`src/rtl/vram_arbiter.sv`:
```
// Screen VRAM arbiter: VGA reads have strict priority, and CPU writes are queued in a FIFO that drains on VGA-idle cycles.
// The optional CPU read port is enabled by defining VRAM_CPU_READ_EN.
module vram_arbiter #(
  parameter int ADDR_W     = 13,
  parameter int DATA_W     = 16,
  parameter int WBUF_DEPTH = 4
) (
  input  logic              clk,
  input  logic              reset,
  input  logic              vga_rden,
  input  logic [ADDR_W-1:0] vga_raddr,
  output logic [DATA_W-1:0] vga_rdata,
  input  logic              cpu_we,
  input  logic [ADDR_W-1:0] cpu_addr,
  input  logic [DATA_W-1:0] cpu_wdata,
  output logic              cpu_wready,
  output logic              wbuf_empty,
`ifdef VRAM_CPU_READ_EN
  input  logic              cpu_re,
  output logic [DATA_W-1:0] cpu_rdata,
  output logic              cpu_rvalid,
`endif
  output logic              mem_en,
  output logic              mem_we,
  output logic [ADDR_W-1:0] mem_addr,
  output logic [DATA_W-1:0] mem_wdata,
  input  logic [DATA_W-1:0] mem_rdata
);

  localparam int PTR_W = $clog2(WBUF_DEPTH);
  localparam int CNT_W = PTR_W + 1;

  typedef enum logic [1:0] {
    GNT_IDLE,
    GNT_VGA,
    GNT_CPU_RD,
    GNT_DRAIN
  } grant_t;

  grant_t grant;

  logic [ADDR_W-1:0] fifo_addr [WBUF_DEPTH];
  logic [DATA_W-1:0] fifo_data [WBUF_DEPTH];
  logic [PTR_W-1:0]  wr_ptr;
  logic [PTR_W-1:0]  rd_ptr;
  logic [CNT_W-1:0]  count;
  logic              push;
  logic              pop;
  logic [ADDR_W-1:0] hold_addr;
  logic [DATA_W-1:0] hold_wdata;
  logic              vga_rd_d;

  assign cpu_wready = (count != CNT_W'(WBUF_DEPTH));
  assign wbuf_empty = (count == '0);
  assign push       = cpu_we && cpu_wready;
  assign pop        = (grant == GNT_DRAIN);

`ifdef VRAM_CPU_READ_EN
  logic rd_stage1;
  logic rd_busy;
  assign rd_busy = rd_stage1 || cpu_rvalid;
`endif

  // Reset masks every grant so that no queued entry can reach the bus while reset is asserted.
  always_comb begin
    grant = GNT_IDLE;
    if (reset)
      grant = GNT_IDLE;
    else if (vga_rden)
      grant = GNT_VGA;
`ifdef VRAM_CPU_READ_EN
    else if (cpu_re && wbuf_empty && !rd_busy)
      grant = GNT_CPU_RD;
`endif
    else if (!wbuf_empty)
      grant = GNT_DRAIN;
  end

  always_comb begin
    mem_en    = 1'b0;
    mem_we    = 1'b0;
    mem_addr  = hold_addr;
    mem_wdata = hold_wdata;
    unique case (grant)
      GNT_VGA: begin
        mem_en   = 1'b1;
        mem_addr = vga_raddr;
      end
      GNT_CPU_RD: begin
        mem_en   = 1'b1;
        mem_addr = cpu_addr;
      end
      GNT_DRAIN: begin
        mem_en    = 1'b1;
        mem_we    = 1'b1;
        mem_addr  = fifo_addr[rd_ptr];
        mem_wdata = fifo_data[rd_ptr];
      end
      default: ;
    endcase
  end

  always_ff @(posedge clk) begin
    if (push) begin
      fifo_addr[wr_ptr] <= cpu_addr;
      fifo_data[wr_ptr] <= cpu_wdata;
    end
  end

  always_ff @(posedge clk) begin
    if (reset) begin
      wr_ptr     <= '0;
      rd_ptr     <= '0;
      count      <= '0;
      hold_addr  <= '0;
      hold_wdata <= '0;
      vga_rd_d   <= 1'b0;
      vga_rdata  <= '0;
    end else begin
      if (push) wr_ptr <= wr_ptr + 1'b1;
      if (pop)  rd_ptr <= rd_ptr + 1'b1;
      unique case ({push, pop})
        2'b10:   count <= count + 1'b1;
        2'b01:   count <= count - 1'b1;
        default: ;
      endcase
      hold_addr  <= mem_addr;
      hold_wdata <= mem_wdata;
      vga_rd_d   <= (grant == GNT_VGA);
      if (vga_rd_d) vga_rdata <= mem_rdata;
    end
  end

`ifdef VRAM_CPU_READ_EN
  always_ff @(posedge clk) begin
    if (reset) begin
      rd_stage1  <= 1'b0;
      cpu_rvalid <= 1'b0;
      cpu_rdata  <= '0;
    end else begin
      rd_stage1  <= (grant == GNT_CPU_RD);
      cpu_rvalid <= rd_stage1;
      if (rd_stage1) cpu_rdata <= mem_rdata;
    end
  end
`endif

endmodule

```
`config.mk`:
```
export PLATFORM = ihp-sg13g2
export DESIGN_NAME = vram_arbiter
export DESIGN_NICKNAME = d
export VERILOG_FILES = /design/src/rtl/vram_arbiter.sv
export SDC_FILE = /design/constraint.sdc
export NUM_CORES = 1
export LEC_CHECK = 0
export ABC_AREA = 0
export ABC_CLOCK_PERIOD_IN_PS = 1250
export BUFFER_PORTS_ARGS = -buffer_cell sg13g2_buf_4
export CAP_MARGIN = 20
export CORE_UTILIZATION = 57
export DETAILED_ROUTE_END_ITERATION = 8
export PLACE_DENSITY = 0.82
export SETUP_SLACK_MARGIN = 0.3
export SYNTH_ARGS = -nofsm -noshare
export SYNTH_HDL_FRONTEND = slang
export SYNTH_SLANG_ARGS = --single-unit
```
`constraint.sdc`:
```
create_clock -name clk -period 1.25 [get_ports clk]
set_input_delay 0.0625 -clock clk [delete_from_list [all_inputs] [get_ports clk]]
set_output_delay 0.0625 -clock clk [all_outputs]
set_load 0.02 [all_outputs]
```
After elaboration in Yosys (flattened, before gate mapping)
Memories as Yosys holds them, arrays and structs flattened. A register that Yosys moved wholly into a read port is not among the register bits.
Index checks and enable logic that the tools add are counted.
{"block": "classes", "eq_ne": 6, "muxes": 14, "add_sub_neg": 4, "n_reduce_logical": 4}
{"operator": "$pmux 13 s3", "n": 1}
{"operator": "$mux 16", "n": 1}
{"operator": "$mux 2", "n": 7}
{"operator": "$eq 2x2->1 const B", "n": 3}
{"operator": "$pmux 3 s2", "n": 1}
{"operator": "$add 2x1->2 const B", "n": 2}
{"operator": "$eq 2x1->1 const B", "n": 2}
{"operator": "$mux 1", "n": 4}
{"operator": "$add 3x1->3 const B", "n": 1}
{"operator": "$logic_not 3->1", "n": 1}
{"operator": "$ne 3x3->1 const B", "n": 1}
{"operator": "$reduce_or 3->1", "n": 1}
{"operator": "$sub 3x1->3 const B", "n": 1}
{"operator": "$reduce_bool 2->1", "n": 1}
{"operator": "$logic_and 1x1->1", "n": 1}
{"block": "word_totals", "ramBits": 116, "out_inout_bits": 49, "register_bits": 53, "memories": 2, "wordCells": 37, "input_bits": 62}
{"memory": "fifo_data", "words": 4, "word_bits": 16, "read_ports": 1, "rd_ports_with_merged_regs": 1, "write_ports": 1, "line_no": "43", "text": "logic [DATA_W-1:0] fifo_data [WBUF_DEPTH];"}
{"memory": "fifo_addr", "words": 4, "word_bits": 13, "read_ports": 1, "rd_ports_with_merged_regs": 1, "write_ports": 1, "line_no": "42", "text": "logic [ADDR_W-1:0] fifo_addr [WBUF_DEPTH];"}

Longest topological paths before layout
Gate-level depths: netlist of the first run.
{"block": "logic_depth", "ltp_word": 7, "depth_mapped": 8, "mapped_depth_nobuf": 4}

Worst setup path after synthesis of the first run
No wires, ideal clock.
{"block": "synth_path", "path_type": "register -> register", "start": "reg with a tool-made name", "end": "reg hold_addr[2]", "required_time_ps": 1131, "arrival_time_ps": 1007, "synth_period_minus_slack_ps": 1126, "n_path_buf": 3, "path_stages_with_launch": 7, "setup_ps": 119, "slack_ps": 124, "cell_sequence": "dfrbpq_1 > buf_1 > buf_4 > buf_4 > mux4_1 > a21o_1 > a21o_1"}
{"item": "end signal: assignment", "line_no": "127", "text": "hold_addr <= mem_addr;"}
{"item": "end: declaration", "line_no": "49", "text": "logic [ADDR_W-1:0] hold_addr;"}

==> flow_summary.json, run 1 <==
{
  "status": "complete, but fails checks",
  "violations": "max-fanout violations, negative setup slack",
  "drv_fanout": 1,
  "crit_path_cell_trace": "buf_16 -> mux4_1 -> a21o_1 -> a21o_1 -> buf_4",
  "syn_to_final_growth_pct": 51.0,
  "drc_errors": 0,
  "power_leakage_nw": 454,
  "antenna_found_initial": 0,
  "grt_max_degree": 17,
  "crit_type": "register to primary output",
  "ant_nets": 0,
  "drt-metal2-wl_um": 19900,
  "synth.most_common_cell": "dfrbpq_1",
  "die_y_um": 192,
  "yosysTopAreaCellShare": 0.599,
  "root_buffer": "buf_8",
  "netlist_area_um2": 14000,
  "first_pass_iters": 5,
  "io_pins": 111,
  "worstPathArrival_ns": 1.39,
  "fin_crit_sh": 1.16,
  "cts_max_path_buffers": 3,
  "grt_pass1_vias": 6173,
  "post-place-ws_ns": -0.0186,
  "cts_sinks": 171,
  "fin_nets": 1065,
  "viasPerCell": 6.12,
  "cp_num_buf_inv": 2,
  "totalWireLength_um": 35800,
  "fmax_mhz": 688,
  "drt-wirelength-per-cell_um": 35.4,
  "cts_tree": "built",
  "path_clk_slew_ns": 0.03,
  "initial_core_util": 0.578,
  "layout-drive-gt1-share": 0.265,
  "crit_path_top_delay_cell": "mux4_1",
  "hp-class": "input pin to register",
  "layout_min_cycle_time_ns": 1.45,
  "gp_congestion": 0.480,
  "rsz0062_at_grt": "yes",
  "portBuffers": 110,
  "syn_inst": 537,
  "synthDistinctLibCells": 29,
  "finalSetupViolations": 73,
  "grt_pass1_wl_um": 46800,
  "worstPathRequired_ns": 1.19,
  "synthTopCellsByCount": "171 x dfrbpq_1, 132 x mux2_1, 39 x a21o_1",
  "cts_inserted_buffers": 49,
  "grt.total_usage": 0.114,
  "die_x_um": 192,
  "ff2ff_setup_slack_ns": -0.04,
  "clk_latency_ns": 0.38,
  "slew_violations": 0,
  "cts-htree-levels": 5,
  "hold_buffers": 54,
  "peakVddDrop_mv": 33.5,
  "yosys_warnings": 1,
  "worst_setup_path_start_kind": "register",
  "end_kind": "primary output",
  "fp-row-count": 41,
  "core-area_um2": 24200,
  "synth_top_cells_by_area": "dfrbpq_1 60%, mux2_1 17%, mux4_1 7.9%",
  "critPathMaxFanout": 8,
  "worst_slack_ns": -0.204,
  "via_count": 6197,
  "die-area_um2": 36700,
  "worst_slew_pin_slew_ns": 0.305,
  "synth_top_area_cell": "dfrbpq_1",
  "metal4_length_um": 3120,
  "ys_ff_latch": 171,
  "maxSlewHeadroom": 0.879,
  "cp_top_family": "compound AO/OA/AOI/OAI gates",
  "worst_path_largest_cell_delay_ns": 0.28,
  "cap_violations": 0,
  "synth-main-ff-cell": "dfrbpq_1",
  "power.density_nw_per_um2": 839,
  "taps": 0,
  "hold_viol": 0,
  "hpwl_um": 19400,
  "synth_area_per_cell_um2": 26.0,
  "antenna_cells": 0,
  "drtIter0Drc": 464,
  "finalPower_mw": 17.7,
  "cp_common_cell": "a21o_1",
  "overflow": 0,
  "fin_skew_ns": 0.0117,
  "ys_seq_area_frac": 0.599,
  "wl_metal3_um": 12800
}
[flip-flops by register name (all words and copies together) (netlist names), named ones only]
| name | flops |
|---|---|
| fifo_addr | 52 |
| hold_wdata | 16 |
| fifo_data | 64 |
| wr_ptr | 2 |
| hold_addr | 13 |
| rd_ptr | 2 |
| vga_rdata | 16 |
| vga_rd_d | 1 |
| count | 3 |
[worst reg2reg max path: stages, from the launching register on]
cell and delay, ns:
dfrbpq_2 0.21, buf_8 0.08, buf_8 0.07, nand2b_2 0.05
o21ai_1 0.06, buf_2 0.11, nor3_2 0.13, buf_8 0.14
buf_8 0.08, buf_16 0.07, mux2_1 0.16
[cell families after synthesis]
| group | share of synthesized area |
|---|---|
| other cells | 0.000519 |
| flops | 0.599 |
| simple gates | 0.0588 |
| xor+xnor | 0.00415 |
| compound gates | 0.0517 |
| mux | 0.250 |
| buf+inv | 0.0353 |
[cell usage in the layout (no fill, tap or decap), types with 2 or more instances in the layout]
cell,synthesis,routed
nor2b_1,19,13
nand2_1,17,17
a21o_1,39,39
xnor2_1,2,2
nor2_1,6,5
nor2b_2,1,7
nand3_1,4,4
and2_1,14,13
or3_1,2,2
o21ai_1,7,7
buf_16,0,32
mux2_1,132,116
xor2_1,2,2
buf_4,9,93
dfrbpq_2,0,5
nor3_2,2,2
dfrbpq_1,171,166
or2_1,2,2
a21oi_1,18,17
inv_1,4,14
tiehi,1,171
dlygate4sd3_1,0,54
buf_2,15,23
mux4_1,29,29
mux2_2,0,16
nand2b_1,19,19
buf_1,12,49
buf_8,5,84
[through the flow]
stage | instance area (µm²) | std cells | util | hold WS [ns] | TNS (ns)
floorplan | 15500 | 707 | - | 0.168 | 0
detailed placement | 17000 | 834 | 0.704 | 0.245 | -0.0841
global route | 21100 | 1012 | 0.873 | 0.00822 | -11.18
global placement | 17000 | 834 | 0.704 | 0.232 | 0
CTS | 20500 | 982 | 0.846 | -0.0171 | -3.29
finish | 21100 | 1012 | 0.873 | 0.0359 | -5.50
[layout make-up]
cell class | count | area [µm²]
clock buffers | 49 | 1500
clock inverters | 11 | 59.9
fillers | 588 | 3060
inverters | 4 | 23.6
multi-input cells | 320 | 5170
flip-flops and latches | 171 | 8390
tie cells | 171 | 1240
repair buffers | 286 | 4720
[path summary, 6_finish.rpt]
check,from,endpoint,cells past startpoint
worst min register to register,vga_rdata[0]$_SDFFE_PP0P_,vga_rdata[0]$_SDFFE_PP0P_,2
worst min-delay path,vga_raddr[1],hold_addr[1]$_SDFF_PP0_,4
worst max register to register,count[2]$_SDFFE_PP0P_,fifo_addr[3][5]$_DFFE_PP_,10
worst max-delay path,register,mem_addr[5],5
[report_power, final]
part / switching (mW) / internal (mW)
sequential: 0.554 / 9.04
clock: 1.87 / 3.82
combinational: 0.902 / 1.54
[what timing repair did]
item                                    4_1_cts  5_1_grt
pin swaps                                    14       16
hold endpoints to repair                    143        1
endpoints found under the setup margin      181      186
gates resized for setup                      98       50
setup buffers                                34       30
[routing by layer]
metal | GRT usage | up-vias | part of all wire
Metal5 | 0 | - | 0.00011
Metal4 | 0.00487 | 2 | 0.087
Metal3 | 0.154 | 319 | 0.36
Metal2 | 0.318 | 3018 | 0.56
Metal1 | - | 2858 | -
Power figures use the tool's default switching activity.
==> run 2, diff against run 1 <==
--- a/config.mk
+++ b/config.mk
@@ -6,12 +6,12 @@
 export NUM_CORES = 1
 export LEC_CHECK = 0
 export ABC_AREA = 0
-export ABC_CLOCK_PERIOD_IN_PS = 1250
+export ABC_CLOCK_PERIOD_IN_PS = 1300
 export BUFFER_PORTS_ARGS = -buffer_cell sg13g2_buf_4
 export CAP_MARGIN = 20
-export CORE_UTILIZATION = 57
+export CORE_UTILIZATION = 52
 export DETAILED_ROUTE_END_ITERATION = 8
-export PLACE_DENSITY = 0.82
+export PLACE_DENSITY = 0.81
 export SETUP_SLACK_MARGIN = 0.3
 export SYNTH_ARGS = -nofsm -noshare
 export SYNTH_HDL_FRONTEND = slang
==> constraint.sdc (replaced) <==
create_clock -name clk -period 1.3 [get_ports clk]
set_input_delay 0.065 -clock clk [delete_from_list [all_inputs] [get_ports clk]]
set_output_delay 0.065 -clock clk [all_outputs]
set_load 0.02 [all_outputs]
==> flow_summary.json, run 2 (synthesized netlist as in run 1, its figures left out) <==
{
  "status": "complete, but fails checks",
  "violations": "max-fanout violations, negative setup slack",
  "fp-row-count": 43,
  "gp_congestion": 0.501,
  "end_kind": "primary output",
  "hpwl_um": 19400,
  "crit_path_top_delay_cell": "dfrbpq_2",
  "antenna_cells": 0,
  "power.density_nw_per_um2": 811,
  "cts_tree": "built",
  "max_flop_register": "fifo_data",
  "fin_nets": 1053,
  "drtIter0Drc": 242,
  "worstPathRequired_ns": 1.24,
  "grt.total_usage": 0.0970,
  "layout_commonest_cell": "tiehi",
  "p_comb_frac": 0.133,
  "slew_violations": 0,
  "maxSlewHeadroom": 0.897,
  "taps": 0,
  "viasPerCell": 5.51,
  "first_pass_iters": 4,
  "peakVddDrop_mv": 18.2,
  "cap_violations": 0,
  "seqPwrFrac": 0.544,
  "die_y_um": 199,
  "worst_path_largest_cell_delay_ns": 0.20,
  "fmax_mhz": 696,
  "reg_top3": "fifo_data (64), fifo_addr (52)",
  "whs_ns": 0.00967,
  "overflow": 0,
  "fin_skew_ns": 0.00877,
  "pwr-share-clk": 0.323,
  "finalPower_mw": 16.8,
  "grt_pass1_wl_um": 43600,
  "drt-wirelength-per-cell_um": 29.2,
  "path_clk_slew_ns": 0.03,
  "mostFrequentLayoutCells": "171 x tiehi, 167 x dfrbpq_1, 116 x mux2_1, 95 x buf_4, 89 x buf_8",
  "antenna_found_initial": 0,
  "drv_fanout": 1,
  "largest_reg_flops": 64,
  "fin_crit_sh": 1.11,
  "grt_max_degree": 17,
  "via_count": 5511,
  "worstPathArrival_ns": 1.37,
  "clk_latency_ns": 0.37,
  "cts_inserted_buffers": 49,
  "worst_setup_path_start_kind": "register",
  "layout-drive-gt1-share": 0.259,
  "r2r_cells": 11,
  "io_pins": 111,
  "initial_core_util": 0.525,
  "crit_path_cell_trace": "or3_1 -> and2_2 -> buf_8 -> buf_16 -> a21o_1 -> a21o_1 -> buf_8",
  "hp-class": "input pin to register",
  "cts_max_path_buffers": 3,
  "ant_nets": 0,
  "crit_type": "register to primary output",
  "syn_to_final_growth_pct": 48.4,
  "cts-htree-levels": 5,
  "hold_viol": 0,
  "portBuffers": 110,
  "power_leakage_nw": 598,
  "finalSetupViolations": 118,
  "p_int_mw": 13.8,
  "totalWireLength_um": 29200,
  "rsz0062_at_grt": "yes",
  "grt_pass1_vias": 5927,
  "core-area_um2": 26600,
  "worst_slew_pin_slew_ns": 0.258,
  "worst_slack_ns": -0.137,
  "hold_depth": 4,
  "layout_min_cycle_time_ns": 1.44,
  "drc_errors": 0,
  "setup-tns-final_ns": -7.14,
  "die-area_um2": 39600,
  "critPathMaxFanout": 6,
  "die_x_um": 199,
  "root_buffer": "buf_8",
  "cts_sinks": 171,
  "switching_share": 0.177,
  "switching_power_mw": 2.97
}
-- run 2: changes by cell type in the layout (fill, tap and decap cells not counted), moves of 2 or more --
| cell | change |
|---|---|
| buf_1 | -7 |
| buf_16 | -10 |
| buf_2 | -4 |
| buf_4 | +2 |
| buf_8 | +5 |
| dlygate4sd3_1 | +2 |
-- run 2: path summary, 6_finish.rpt --
path / from / end / slack [ns]
hold reg to reg: rd_ptr[1]$_SDFFE_PP0P_ / rd_ptr[1]$_SDFFE_PP0P_ / 0.31
hold / removal: reset / rd_ptr[1]$_SDFFE_PP0P_ / 0.01
setup / recovery: count[2]$_SDFFE_PP0P_ / mem_addr[4] / -0.14
setup reg to reg: count[0]$_SDFFE_PP0P_ / fifo_data[1][7]$_DFFE_PP_ / -0.10
-- run 2: power by group through the flow --
stage                     clock network, mW  logic (mW)  registers (mW)
after floorplan                           0        1.34            8.99
after global placement                    0        1.73            9.10
after detailed placement                  0        1.77            9.17
after CTS                              5.43        2.11            9.13
after global routing                   5.69        2.40            9.22
final                                  5.43        2.24            9.14
-- run 2: critical path: cells and delay by family (launching register included) --
family,cells,cell delay [ns]
buf+inv,3,0.27
simple gates,2,0.27
compound gates,2,0.25
flops,1,0.20
-- run 2: final cells by class --
| type | instances | area, µm² |
|---|---|---|
| tie | 171 | 1240 |
| clock inverter | 11 | 59.9 |
| timing repair buffer | 274 | 4360 |
| sequential | 171 | 8380 |
| clock buffer | 49 | 1500 |
| inverter | 4 | 27.2 |
| fill | 906 | 5860 |
| multi-input combinational | 320 | 5170 |
-- run 2: what timing repair did --
action | 4_1_cts | 5_1_grt
endpoints found under the hold margin | 145 | 6
gates resized for setup | 101 | 32
setup endpoints to repair | 182 | 182
pin swaps | 6 | 16
setup buffers | 32 | 19
hold buffers | 54 | 2
-- run 2: through the flow --
step	utilization	instances	worst slack [ns]	instance area, µm²
6_report	0.780	1000	-0.137	20700
5_1_grt	0.780	1000	-0.212	20700
4_1_cts	0.765	979	-0.152	20400
3_5_place_dp	0.636	833	0.0572	16900
3_3_place_gp	0.636	833	0.0877	16900
2_1_floorplan	-	707	0.203	15500
-- run 2: routing by layer --
layer | routed length, µm | GRT usage | up-vias
Metal5 | 0 | 0 | -
Metal4 | 1020 | 0.00347 | 0
Metal3 | 11600 | 0.138 | 123
Metal2 | 16600 | 0.260 | 2557
Metal1 | - | - | 2831
==> run 3, diff against run 2 <==
--- a/config.mk
+++ b/config.mk
@@ -16,3 +16,4 @@
 export SYNTH_ARGS = -nofsm -noshare
 export SYNTH_HDL_FRONTEND = slang
 export SYNTH_SLANG_ARGS = --single-unit
+export TNS_END_PERCENT = 10
==> flow_summary.json, run 3 (synthesized netlist as in run 1, its figures left out) <==
{
  "io_pins": 111,
  "fin_skew_ns": 0.00688,
  "layout_commonest_cell": "tiehi",
  "finalSetupViolations": 93,
  "die_x_um": 199,
  "drtIter0Drc": 226,
  "cap_violations": 0,
  "totalWireLength_um": 29200,
  "worst_slew_pin_slew_ns": 0.331,
  "power_leakage_nw": 615,
  "maxSlewHeadroom": 0.868,
  "drc_errors": 0,
  "portBuffers": 110,
  "cp_top_family": "buffers and inverters",
  "max_flop_register": "fifo_data",
  "fmax_mhz": 669,
  "via_count": 5453,
  "end_kind": "primary output",
  "first_pass_iters": 4,
  "gp_congestion": 0.486,
  "hp-class": "input pin to register",
  "hpwl_um": 19100,
  "crit_path_cell_trace": "or3_1 -> and2_2 -> buf_1 -> buf_8 -> buf_8 -> mux2_1 -> buf_8",
  "cts_inserted_buffers": 49,
  "grt.total_usage": 0.0980,
  "die_y_um": 199,
  "critPathMaxFanout": 8,
  "cp_common_cell": "buf_8",
  "cts_max_path_buffers": 3,
  "grt_max_degree": 17,
  "fin_util": 0.766,
  "rsz0062_at_grt": "yes",
  "clk_latency_ns": 0.38,
  "worstPathRequired_ns": 1.24,
  "fp-row-count": 43,
  "initial_core_util": 0.525,
  "cts-htree-levels": 5,
  "metal4_length_um": 761,
  "layout_min_cycle_time_ns": 1.49,
  "antenna_cells": 0,
  "worst_path_largest_cell_delay_ns": 0.21,
  "dpl_cell_area_um2": 16900,
  "p_int_mw": 13.8,
  "root_buffer": "buf_8",
  "post-place-ws_ns": 0.0290,
  "switching_power_mw": 2.95,
  "overflow": 0,
  "taps": 0,
  "antenna_found_initial": 0,
  "core-area_um2": 26600,
  "power.density_nw_per_um2": 819,
  "status": "complete, but fails checks",
  "peakVddDrop_mv": 17.0,
  "grt_pass1_vias": 5992,
  "cts_tree": "built",
  "path_clk_slew_ns": 0.03,
  "viasPerCell": 5.60,
  "layout-drive-gt1-share": 0.230,
  "syn_to_final_growth_pct": 45.9,
  "reg_top3": "fifo_data (64), fifo_addr (52)",
  "switching_share": 0.176,
  "p_comb_frac": 0.129,
  "setup-tns-final_ns": -5.63,
  "pwr-share-clk": 0.324,
  "fin_crit_sh": 1.15,
  "finish.instance_area_um2": 20400,
  "worst_setup_path_start_kind": "register",
  "fin_nets": 1027,
  "violations": "max-fanout violations, negative setup slack",
  "grt_pass1_wl_um": 43600,
  "die-area_um2": 39600,
  "crit_type": "register to primary output",
  "largest_reg_flops": 64,
  "seqPwrFrac": 0.547,
  "drt-wirelength-per-cell_um": 30.0,
  "mostFrequentLayoutCells": "171 x tiehi, 166 x dfrbpq_1, 126 x mux2_1, 99 x buf_4, 77 x buf_8",
  "crit_path_top_delay_cell": "dfrbpq_2",
  "drv_fanout": 1,
  "ant_nets": 0,
  "slew_violations": 0,
  "worst_slack_ns": -0.195,
  "worstPathArrival_ns": 1.43,
  "cts_sinks": 171,
  "cp_num_buf_inv": 4,
  "wl_metal3_um": 11800,
  "hold_viol": 0,
  "drt-metal2-wl_um": 16700
}
run 3: worst paths after layout:
kind | to | cells after the start | slack [ns] | startpoint
max | mem_wdata[11] | 7 | -0.19 | count[0]$_SDFFE_PP0P_
max reg2reg | fifo_data[3][15]$_DFFE_PP_ | 6 | -0.06 | count[0]$_SDFFE_PP0P_
min | rd_ptr[1]$_SDFFE_PP0P_ | 4 | 0.04 | reset
min reg2reg | vga_rdata[10]$_SDFFE_PP0P_ | 2 | 0.31 | vga_rdata[10]$_SDFFE_PP0P_
run 3: final cells by class:
class                           instances  area [µm²]
Sequential cell                       171        8390
Fill cell                             907        6210
Multi-Input combinational cell        320        5140
Timing Repair Buffer                  248        4030
Clock buffer                           49        1500
Tie cell                              171        1240
Clock inverter                         11        59.9
Inverter                                4        29.0
run 3: through the flow:
step	total power, mW	hold WS (ns)	cells
after floorplan	10.3	0.171	707
after global placement	10.8	0.236	829
after detailed placement	10.9	0.239	829
after CTS	16.6	-0.00273	965
after global routing	17.2	0.0349	974
final	16.7	0.0449	974
run 3: per-layer routing:
metal	global-route usage	up-vias	share of wire
Metal3	0.143	104	0.40
Metal4	0.00604	0	0.026
Metal2	0.256	2564	0.57
Metal5	0	-	0
Metal1	-	2785	-
run 3: power groups by stage:
stage / clock [mW] / sequential (mW) / combinational (mW)
finish: 5.42 / 9.13 / 2.16
global route: 5.69 / 9.20 / 2.31
CTS: 5.46 / 9.12 / 2.07
detailed placement: 0 / 9.16 / 1.77
global placement: 0 / 9.10 / 1.72
floorplan: 0 / 8.99 / 1.29
run 3: timing repair:
action / in CTS / in global routing
gates cloned: 0 / 0
pin swaps: 7 / 18
setup buffers: 10 / 9
hold buffers: 66 / 0
endpoints found under the setup margin: 180 / 181
hold endpoints to repair: 151 / 0
gates resized for setup: 89 / 20
run 3: worst register-to-register path: stages (launching register included):
cell and delay (ns):
dfrbpq_2 0.21, buf_1 0.08, nand2b_2 0.10, o21ai_1 0.18, nor3_2 0.27, buf_4 0.22, mux2_1 0.19
